[src/rtl/mdio_master.sv]
// Clause 22 MDIO management initiator.
// Turns one read/write register command into a complete MDC/MDIO frame and reports
// read data plus a no-responder flag when the frame ends.
module mdio_master #(
  parameter int CLK_DIV      = 13,
  parameter int PREAMBLE_LEN = 32
) (
  input  logic        clk_50,
  input  logic        reset,
  input  logic        cmd_valid,
  output logic        cmd_ready,
  input  logic        cmd_write,
  input  logic [4:0]  cmd_phy_addr,
  input  logic [4:0]  cmd_reg_addr,
  input  logic [15:0] cmd_wdata,
  output logic        rsp_valid,
  output logic [15:0] rsp_rdata,
  output logic        rsp_err,
  output logic        busy,
  output logic        mdc,
  output logic        mdio_o,
  output logic        mdio_oe,
  input  logic        mdio_i
);

  typedef enum logic [2:0] {
    IDLE,
    PRE,
    HDR,
    TA,
    DATA,
    DONE
  } state_t;

  localparam logic [7:0] DIV_LAST  = 8'(CLK_DIV - 1);
  localparam logic [5:0] PRE_LAST  = 6'(PREAMBLE_LEN - 1);
  localparam logic [5:0] HDR_LAST  = 6'd13;
  localparam logic [5:0] TA_LAST   = 6'd1;
  localparam logic [5:0] DATA_LAST = 6'd15;

  state_t      state;
  logic [7:0]  div_cnt;
  logic        high_phase;
  logic [5:0]  bit_cnt;
  logic        write_q;
  logic [31:0] tx_shift;
  logic [15:0] rx_shift;
  logic        err_q;
  logic        mdio_meta;
  logic        mdio_sync;
  logic [31:0] frame;
  logic        active;
  logic        low_end;
  logic        bit_end;

  // Everything after the preamble, MSB first: ST, OP, PHYAD, REGAD, TA, DATA.
  // For reads the TA/DATA slots are never driven, so they are simply filled with ones.
  always_comb begin
    frame = {2'b01,
             cmd_write ? 2'b01 : 2'b10,
             cmd_phy_addr,
             cmd_reg_addr,
             cmd_write ? 2'b10 : 2'b11,
             cmd_write ? cmd_wdata : 16'hFFFF};
  end

  assign active  = (state == PRE) || (state == HDR) || (state == TA) || (state == DATA);
  assign low_end = active && !high_phase && (div_cnt == DIV_LAST);
  assign bit_end = active && high_phase && (div_cnt == DIV_LAST);

  // Two-flop synchroniser for the asynchronous MDIO pin; idles high like the pull-up.
  always_ff @(posedge clk_50) begin
    if (reset) begin
      mdio_meta <= 1'b1;
      mdio_sync <= 1'b1;
    end else begin
      mdio_meta <= mdio_i;
      mdio_sync <= mdio_meta;
    end
  end

  // Half-period divider: low half then high half of every bit, held at zero outside a frame.
  always_ff @(posedge clk_50) begin
    if (reset || !active) begin
      div_cnt    <= 8'd0;
      high_phase <= 1'b0;
    end else if (div_cnt == DIV_LAST) begin
      div_cnt    <= 8'd0;
      high_phase <= !high_phase;
    end else begin
      div_cnt <= div_cnt + 8'd1;
    end
  end

  // Frame sequencer: drives MDC and MDIO, samples read data and produces the response.
  always_ff @(posedge clk_50) begin
    if (reset) begin
      state     <= IDLE;
      cmd_ready <= 1'b1;
      busy      <= 1'b0;
      rsp_valid <= 1'b0;
      rsp_rdata <= 16'h0000;
      rsp_err   <= 1'b0;
      mdc       <= 1'b0;
      mdio_o    <= 1'b1;
      mdio_oe   <= 1'b0;
      bit_cnt   <= 6'd0;
      write_q   <= 1'b0;
      tx_shift  <= 32'h0;
      rx_shift  <= 16'h0;
      err_q     <= 1'b0;
    end else begin
      rsp_valid <= 1'b0;
      if (low_end) begin
        mdc <= 1'b1;
      end else if (bit_end) begin
        mdc <= 1'b0;
      end
      case (state)
        IDLE: begin
          bit_cnt <= 6'd0;
          if (cmd_valid) begin
            cmd_ready <= 1'b0;
            busy      <= 1'b1;
            write_q   <= cmd_write;
            err_q     <= 1'b0;
            rx_shift  <= 16'h0;
            mdio_oe   <= 1'b1;
            if (PREAMBLE_LEN == 0) begin
              state    <= HDR;
              mdio_o   <= frame[31];
              tx_shift <= {frame[30:0], 1'b0};
            end else begin
              state    <= PRE;
              mdio_o   <= 1'b1;
              tx_shift <= frame;
            end
          end
        end

        PRE: begin
          if (bit_end) begin
            if (bit_cnt == PRE_LAST) begin
              state    <= HDR;
              bit_cnt  <= 6'd0;
              mdio_o   <= tx_shift[31];
              tx_shift <= {tx_shift[30:0], 1'b0};
            end else begin
              bit_cnt <= bit_cnt + 6'd1;
            end
          end
        end

        HDR: begin
          if (bit_end) begin
            mdio_o   <= tx_shift[31];
            tx_shift <= {tx_shift[30:0], 1'b0};
            if (bit_cnt == HDR_LAST) begin
              state   <= TA;
              bit_cnt <= 6'd0;
              mdio_oe <= write_q;
            end else begin
              bit_cnt <= bit_cnt + 6'd1;
            end
          end
        end

        TA: begin
          if (bit_end) begin
            mdio_o   <= tx_shift[31];
            tx_shift <= {tx_shift[30:0], 1'b0};
            if (bit_cnt == TA_LAST) begin
              state   <= DATA;
              bit_cnt <= 6'd0;
              err_q   <= !write_q && mdio_sync;
            end else begin
              bit_cnt <= bit_cnt + 6'd1;
            end
          end
        end

        DATA: begin
          if (low_end && !write_q) begin
            rx_shift <= {rx_shift[14:0], mdio_sync};
          end
          if (bit_end) begin
            if (bit_cnt == DATA_LAST) begin
              state     <= DONE;
              bit_cnt   <= 6'd0;
              mdio_oe   <= 1'b0;
              mdio_o    <= 1'b1;
              rsp_valid <= 1'b1;
              rsp_rdata <= write_q ? 16'h0000 : rx_shift;
              rsp_err   <= err_q;
            end else begin
              bit_cnt  <= bit_cnt + 6'd1;
              mdio_o   <= tx_shift[31];
              tx_shift <= {tx_shift[30:0], 1'b0};
            end
          end
        end

        DONE: begin
          state     <= IDLE;
          cmd_ready <= 1'b1;
          busy      <= 1'b0;
        end

        default: begin
          state     <= IDLE;
          cmd_ready <= 1'b1;
          busy      <= 1'b0;
          mdc       <= 1'b0;
          mdio_o    <= 1'b1;
          mdio_oe   <= 1'b0;
        end
      endcase
    end
  end

endmodule

[config.mk]
export PLATFORM = ihp-sg13g2
export DESIGN_NAME = mdio_master
export DESIGN_NICKNAME = d
export VERILOG_FILES = /design/src/rtl/mdio_master.sv
export SDC_FILE = /design/constraint.sdc
export NUM_CORES = 1
export LEC_CHECK = 0
export BUFFER_PORTS_ARGS = -buffer_cell sg13g2_buf_2
export CORE_MARGIN = 35
export CORE_UTILIZATION = 45
export DETAILED_ROUTE_END_ITERATION = 7
export PLACE_DENSITY = 0.64
export SLEW_MARGIN = 20
export SYNTH_ARGS = -nofsm -noshare
export SYNTH_HDL_FRONTEND = slang
export SYNTH_SLANG_ARGS = --single-unit
[constraint.sdc]
create_clock -name clk_50 -period 1.85 [get_ports clk_50]
set_clock_uncertainty 0.2 [all_clocks]
set_input_delay 0.37 -clock clk_50 [delete_from_list [all_inputs] [get_ports clk_50]]
set_output_delay 0.37 -clock clk_50 [all_outputs]
set_load 0.01 [all_outputs]
==> results.cfg, run 1 <==
[status]
status = finished with violations
violations = max-fanout violations

[placed_design]
portBuffers = 53
dp.final_hpwl_mm = 13.7
preCtsSetupSlack_ps = 151
placedCellCount = 747
gp_congestion = 0.514

[global_route]
top_usage_layer = Metal2
grt_pass1_vias = 4332
grtUsagemetal3 = 0.0856
metal4_usage = 0
overflow = 0
grt_pass1_wl_mm = 27.1
grt_usage = 0.0502
grt.metal2_usage = 0.118
antenna_found_initial = 0
grt_max_degree = 17

[layout]
regArea_um2 = 4560
multi_input_area_um2 = 4210
diodes = 0
syn2layout_area_growth_pct = 20.1
nNetsFinal = 797
drive_above_1_share = 0.116
finalNonFillerCells = 767
n_fill_cell = 1129
final_core_util = 0.563

[floorplanning]
start_util = 0.468
num_rows = 37
core_um2 = 20300
die_w_um = 215
die-area_um2 = 46300
fp.dieH_um = 215
taps = 0
pin_count = 54

[power]
report.power.total_w = 0.00652
powerDensity_nw_per_um2 = 571
ir_drop_mv = 9.52
combPwrFrac = 0.210
p_int_w = 0.00510
p_seq_frac = 0.499
clock_power_share = 0.290
p_sw_w = 0.00142
p_leak_nw = 609
p_sw_frac = 0.217

[clock_network]
insertion_delay_ps = 290
clock-root-buffer = buf_8
cts_tree = built
cts_hold_buf = 0
cts_max_path_buffers = 2
clk_pin_slew_ps = 30
clock-sinks = 93
htreeDepth = 4
numCtsBuffers = 17

[synthesis]
yosysWarnings = 1
netlist.area_leader.share = 0.480
synth.avg_cell_area_um2 = 16.2
yosysSeqAreaShare = 0.480
syn_area_um2 = 9500
yosysTopAreaCell = dfrbpq_1
yosys-top-cells-area = dfrbpq_1, mux2_1, o21ai_1
post_synth_num_cell_types = 34
synth_most_common_cell = dfrbpq_1
syn_inst = 585
ys.flop_type = dfrbpq_1
ys_top_cells_by_count = dfrbpq_1, nand2_1, o21ai_1
yosys_register_bits = 93

[critical_path]
startpoint_type = flop
critPathTopFamily = buffers and inverters
arrival_ps = 1680
cp_max_fo = 8
critical_path.most_common_cell = o21ai_1
max_stage_delay_ps = 220
critPathRequiredTime_ps = 1820
slowest_stage = dfrbpq_1
crit_type = reg2reg
end_kind = flop
worstPathCellList = nor4_2 -> nand4_1 -> buf_1 -> o21ai_1 -> o21ai_1 -> buf_8 -> buf_2 -> mux2_1
path_buf_inv = 3

[sta]
worst_slack_ps = 144
drv_slew = 0
worstMarginPinSlew_ps = 344
finalCriticalPeriod_ps = 1710
setup_violations = 0
tns_ps = 0
max-slew-margin-rel = 0.863
min_period_over_period = 0.922
finalHoldViolCount = 0
drv_fanout = 1
fmax_mhz = 586
grt_setup_unrepaired = false

[route]
drt-initial-drc-count = 147
drc = 0
wl_per_cell_um = 22.3
drt_pre_antenna_iters = 4
drtAntennaViolNets = 0
drt-total-wl_mm = 17.1
vias = 4312
wl_metal4_um = 448
route.metal3.wl_mm = 8.02
metal2_length_mm = 8.66
via_per_inst = 5.62

[min_path]
hold_class = in2reg

[flow_run]
drv_cap = 0
per-layer routing:
| layer | vias up | part of all wire |
|---|---|---|
| Metal5 | - | 0.00047 |
| Metal4 | 2 | 0.026 |
| Metal3 | 85 | 0.47 |
| Metal2 | 1893 | 0.51 |
| Metal1 | 2332 | - |
cell type report:
cell class	instances	area share
sequential	93	0.399
multi-input combinational	411	0.369
timing repair buffer	122	0.0918
clock buffer	17	0.0657
tie	93	0.0592
inverter	28	0.0134
clock inverter	3	0.00143
through the flow:
stage / hold WS (ps) / instance area (um2)
after global placement: 72.3 / 10600
after floorplan: 66.5 / 10200
after global routing: 17.2 / 11400
after detailed placement: 81.5 / 10600
final: 42.9 / 11400
after CTS: 23.2 / 11400
registers in the layout, indices dropped and copies added, names as in the netlist, 3 cells and up:
name	flops
tx_shift	32
rx_shift	16
bit_cnt	6
state	3
div_cnt	8
rsp_rdata	16
logic make-up (layout without fill, tap and decap cells):
family,after synthesis,in the layout,share of synthesized area
muxes,34,34,0.0649
and+or+nand+nor,252,252,0.243
AOI/OAI and AO/OA,115,115,0.120
DFF,93,93,0.480
other,1,93,0.000764
buffers and inverters,80,170,0.0768
xor gates and xnor gates,10,10,0.0153
path summary, 6_finish.rpt:
path | from | to | slack [ps] | cells after the start
max | div_cnt[4]$_SDFF_PP0_ | tx_shift[21]$_SDFFE_PP0P_ | 140 | 8
min | mdio_i | mdio_meta$_SDFF_PP1_ | 40 | 2
max reg2reg | div_cnt[4]$_SDFF_PP0_ | tx_shift[21]$_SDFFE_PP0P_ | 140 | 8
min reg2reg | mdio_meta$_SDFF_PP1_ | mdio_sync$_SDFF_PP1_ | 90 | 1
power by group through the flow:
stage | registers [W] | logic [W] | clock network, W
finish | 0.00325 | 0.00137 | 0.00189
global route | 0.00328 | 0.00151 | 0.00200
CTS | 0.00326 | 0.00137 | 0.00193
detailed placement | 0.00328 | 0.00136 | 0
global placement | 0.00328 | 0.00134 | 0
floorplan | 0.00323 | 0.00118 | 0
placed cells by master (no fill, tap or decap):
master and n:
dfrbpq_1 93, tiehi 93, buf_2 62, buf_1 57, nand2_1 48, o21ai_1 46, a21oi_1 43, nor2_1 39
mux2_1 34, nor2b_1 33, nand3_1 33, inv_1 31, and2_1 22, nor3_1 21, a21o_1 19, nand3b_1 18
buf_16 16, nand4_1 7, or2_1 6, nand2b_1 5, xor2_1 5, xnor2_1 5, or4_1 4, nor4_1 4
a221oi_1 4, buf_8 4, nor4_2 3, a22oi_1 3, or3_1 2, and4_1 2, nor2_2 2, nor3_2 1
nand2b_2 1, and3_1 1
repair_timing:
action                     4_1_cts  5_1_grt
setup endpoints to repair        0        1
resized for setup                0        1
setup buffers                    0        0
No activity file was read; power rests on OpenSTA's default activity.
==> run 2, diff against run 1 <==
Settings changed: CELL_PAD_IN_SITES_DETAIL_PLACEMENT from default to 1, CELL_PAD_IN_SITES_GLOBAL_PLACEMENT from default to 2, CORE_MARGIN 35 to 20, CORE_UTILIZATION 45 to 40, PLACE_DENSITY 0.64 to 0.81, SLEW_MARGIN 20 to default.
==> run 2 against run 1 <==
The run still ends with max-fanout violations unresolved. Die area fell by 19%. Sequential power barely moved. Clock power barely moved. Hold slack got worse by 4.8 ps. Sequential share of layout area fell by 0.38 points. Cell count rose by 0.91%. Setup slack improved by 26 ps. Critical path type unchanged.
==> results.cfg, run 2 (synthesized netlist as in run 1, its figures left out) <==
[floorplanning]
die-area_um2 = 37700
die_w_um = 194
taps = 0
pin_count = 54
core_um2 = 23200
start_util = 0.409
fp.dieH_um = 194
num_rows = 40

[critical_path]
cp_max_fo = 8
worstPathCellList = nor2b_1 -> nand4_1 -> buf_2 -> buf_2 -> nor3_1 -> buf_4 -> buf_4 -> nor3_1 -> a21o_1
critPathRequiredTime_ps = 1840
arrival_ps = 1670
crit_type = reg2reg
critPathTopFamily = simple AND/OR/NAND/NOR gates
startpoint_type = flop
max_stage_delay_ps = 210
slowest_stage = dfrbpq_1
end_kind = flop
path_buf_inv = 4

[route]
vias = 4329
drt-total-wl_mm = 18.5
drc = 0
drt_pre_antenna_iters = 4
wl_per_cell_um = 23.9
drt-initial-drc-count = 129
drtAntennaViolNets = 0
via_per_inst = 5.59

[placed_design]
placed_area_um2 = 10700
portBuffers = 53
dp.final_hpwl_mm = 14.7
gp_congestion = 0.505

[clock_network]
clk_pin_slew_ps = 30
clock-root-buffer = buf_8
htreeDepth = 4
insertion_delay_ps = 300
clock-sinks = 93
cts_tree = built
numCtsBuffers = 17
cts_max_path_buffers = 2

[sta]
grt_setup_unrepaired = false
drv_slew = 0
min_period_over_period = 0.908
drv_fanout = 1
tns_ps = 0
worstMarginPinSlew_ps = 420
setup_violations = 0
finalHoldViolCount = 0
finalCriticalPeriod_ps = 1680
fmax_mhz = 595
max-slew-margin-rel = 0.833
hold_ws_ps = 38.1

[global_route]
antenna_found_initial = 0
grt_usage = 0.0697
grt_max_degree = 17
grt_pass1_vias = 4677
grt_pass1_wl_mm = 30.0
overflow = 0

[layout]
most-common-layout-cells = dfrbpq_1, tiehi, buf_2, buf_1, nand2_1
n_fill_cell = 1610
final_core_util = 0.496
diodes = 0
nNetsFinal = 804
drive_above_1_share = 0.121
regArea_um2 = 4560
syn2layout_area_growth_pct = 21.3
reg_top3 = tx_shift x32, rsp_rdata x16, rx_shift x16
top_register = tx_shift
largest_reg_flops = 32
fin_area_um2 = 11500
multi_input_area_um2 = 4210

[power]
report.power.total_w = 0.00663
ir_drop_mv = 5.55
powerDensity_nw_per_um2 = 576
p_leak_nw = 720

[status]
status = finished with violations
violations = max-fanout violations

[flow_run]
drv_cap = 0

[min_path]
hold_class = in2reg
==> run 2: cell count changes in the layout (fill, tap and decap cells not counted), sizes merged <==
cell,before,now
buf,139,146
==> run 2: timing repair <==
item | 4_1_cts | 5_1_grt
endpoints found under the setup margin | 0 | 17
resized for setup | 0 | 1
hold buffers | 0 | 0
setup buffers | 0 | 1
==> run 2: power by group <==
part / switching (W) / total, W / internal, W
Sequential: 0.000115 / 0.00325 / 0.00313
Combinational: 0.000756 / 0.00148 / 0.000727
Clock: 0.000600 / 0.00190 / 0.00130
Total: 0.00147 / 0.00663 / 0.00516
==> run 2: final cells by class <==
cell class | instances | area share
clock inverters | 3 | 0.00142
inverters | 28 | 0.0132
clock buffers | 17 | 0.0650
flip-flops and latches | 93 | 0.395
multi-input cells | 411 | 0.365
tie cells | 93 | 0.0586
repair buffers | 129 | 0.101
==> run 2: path summary, 6_finish.rpt <==
check                              from                         to  slack [ps]  cells past startpoint
hold / removal                   mdio_i       mdio_meta$_SDFF_PP1_          40                      2
hold reg to reg    mdio_meta$_SDFF_PP1_       mdio_sync$_SDFF_PP1_          80                      1
setup / recovery  div_cnt[2]$_SDFF_PP0_  rsp_rdata[4]$_SDFFE_PP0P_         170                      9
setup reg to reg  div_cnt[2]$_SDFF_PP0_  rsp_rdata[4]$_SDFFE_PP0P_         170                      9
==> run 2: per-layer routing <==
metal | GRT usage | wire (um)
Metal3 | 0.105 | 7700
Metal2 | 0.182 | 10600
Metal5 | 0 | 0
Metal4 | 0.000718 | 226
==> run 2: through the flow <==
step | setup WS [ps] | instances
CTS | 89.2 | 773
global placement | 163 | 753
detailed placement | 111 | 753
floorplan | 349 | 677
finish | 170 | 774
global route | 49.7 | 774
==> run 2: worst reg2reg max path, stage delays in order (launching register included) <==
cell      delay [ps]
dfrbpq_1         210
nor2b_1          190
nand4_1          150
buf_2            120
buf_2            140
nor3_1           140
buf_4            150
buf_4            110
nor3_1            40
a21o_1           120
==> run 3, diff against run 2 <==
Settings changed: PLACE_DENSITY 0.81 to default, PLACE_DENSITY_LB_ADDON from default to 0.1.
==> run 3 against run 2 <==
The flow still finishes with violations (max-fanout violations). Largest cell class unchanged. Register-to-register slack worse by 70 ps. First-iteration DRC count increased by 75%. Design area fell by 0.49%. Sequential power about the same. Critical path type unchanged. Clock power hardly changed. Non-clock buffer count increased by 3. Wire length down 0.74%. Setup slack worse by 73 ps.
==> results.cfg, run 3 (synthesized netlist as in run 1, its figures left out) <==
[status]
status = finished with violations
violations = max-fanout violations

[power]
p_int_w = 0.00509
clock_power_share = 0.292
powerDensity_nw_per_um2 = 571
p_sw_w = 0.00145
p_seq_frac = 0.496
ir_drop_mv = 6.51
p_leak_nw = 721
combPwrFrac = 0.211
p_sw_frac = 0.222

[floorplanning]
core_um2 = 23200
num_rows = 40
fp.dieH_um = 194
die-area_um2 = 37700
start_util = 0.409
pin_count = 54
taps = 0
die_w_um = 194

[layout]
most-common-layout-cells = dfrbpq_1, tiehi, buf_2, buf_1, nand2_1
diodes = 0
reg_top3 = tx_shift x32, rsp_rdata x16, rx_shift x16
finalNonFillerCells = 777
drive_above_1_share = 0.116
final_core_util = 0.494
syn2layout_area_growth_pct = 20.7
top_register = tx_shift
nNetsFinal = 807
largest_reg_flops = 32

[global_route]
grt_pass1_vias = 4740
grt_pass1_wl_mm = 29.8
grt_usage = 0.0690
antenna_found_initial = 0
grt_max_degree = 17
overflow = 0

[critical_path]
regToRegSetupSlack_ps = 100
cp_max_fo = 7
r2r_end = err_q$_SDFFE_PP0P_
crit_type = reg2reg
startpoint = div_cnt[4]$_SDFF_PP0_
critPathRequiredTime_ps = 1820
end_kind = flop
reg2regPathDepth = 6
startpoint_type = flop
regToRegStartpoint = div_cnt[4]$_SDFF_PP0_
arrival_ps = 1720
crit_end = err_q$_SDFFE_PP0P_

[sta]
tns_ps = 0
drv_slew = 0
min_period_over_period = 0.948
finalHoldViolCount = 0
max-slew-margin-rel = 0.850
fmax_mhz = 570
hold_ws_ps = 36.7
worstMarginPinSlew_ps = 376
drv_fanout = 1
finalCriticalPeriod_ps = 1750
setup_violations = 0

[clock_network]
clock-root-buffer = buf_8
numCtsBuffers = 17
clk_pin_slew_ps = 30
clock-sinks = 93
cts_tree = built
cts_max_path_buffers = 2
insertion_delay_ps = 300
htreeDepth = 4

[route]
drc = 0
drt_pre_antenna_iters = 4
vias = 4363
via_per_inst = 5.62
drtAntennaViolNets = 0
drt-total-wl_mm = 18.4
wl_per_cell_um = 23.7
drt-initial-drc-count = 226

[placed_design]
portBuffers = 53
placedCellCount = 753
dp.final_hpwl_mm = 14.4
gp_congestion = 0.502

[flow_run]
drv_cap = 0

[min_path]
hold_path_depth = 2
min_from = mdio_i
hold_class = in2reg
==> run 3: changes by cell type in the layout (fill, tap and decap cells not counted), sizes merged <==
cell / delta
buf: +3
==> run 3: layout make-up <==
cell class / instances / area, um2
multi-input combinational: 411 / 4210
clock buffer: 17 / 749
inverter: 28 / 152
fill: 1603 / 11800
timing repair buffer: 132 / 1110
tie: 93 / 675
clock inverter: 3 / 16.3
sequential: 93 / 4560
==> run 3: routing by layer <==
metal   wire length (um)  vias to the layer above  GRT usage
Metal4               351                        0   0.000239
Metal1                 -                     2350          -
Metal5                 0                        -          0
Metal2              9990                     1950      0.174
Metal3              8050                       63      0.109
==> run 3: per-stage QoR <==
step	power, W	setup WS (ps)	instance area, um2
5_1_grt	0.00686	-16.5	11500
3_5_place_dp	0.00467	74.9	10700
4_1_cts	0.00661	67.4	11400
2_1_floorplan	0.00440	349	10200
3_3_place_gp	0.00463	141	10700
6_report	0.00654	96.2	11500
==> run 3: how the worst min path moves through the flow <==
stage | slack, ps | to
floorplan | 70 | mdio_sync$_SDFF_PP1_
CTS | 20 | mdio_meta$_SDFF_PP1_
global route | 20 | mdio_meta$_SDFF_PP1_
finish | 40 | mdio_meta$_SDFF_PP1_
global placement | 70 | mdio_sync$_SDFF_PP1_
detailed placement | 70 | mdio_sync$_SDFF_PP1_
==> run 3: repair_timing <==
action / in CTS / in global routing
setup buffers: 0 / 4
endpoints found under the setup margin: 0 / 31
hold buffers: 0 / 0
gates resized for setup: 0 / 1
==> run 3: worst max-delay path: stages (launching register included) <==
cell	delay [ps]
dfrbpq_1	230
nor4_2	190
and4_1	260
buf_1	190
nand4_1	290
nand3b_1	160
a21oi_1	90
==> run 3: power groups by stage <==
stage	Clock (W)	Combinational (W)	Sequential [W]
floorplan	0	0.00118	0.00323
global placement	0	0.00136	0.00327
detailed placement	0	0.00139	0.00328
CTS	0.00196	0.00139	0.00326
global route	0.00203	0.00156	0.00328
finish	0.00191	0.00138	0.00325
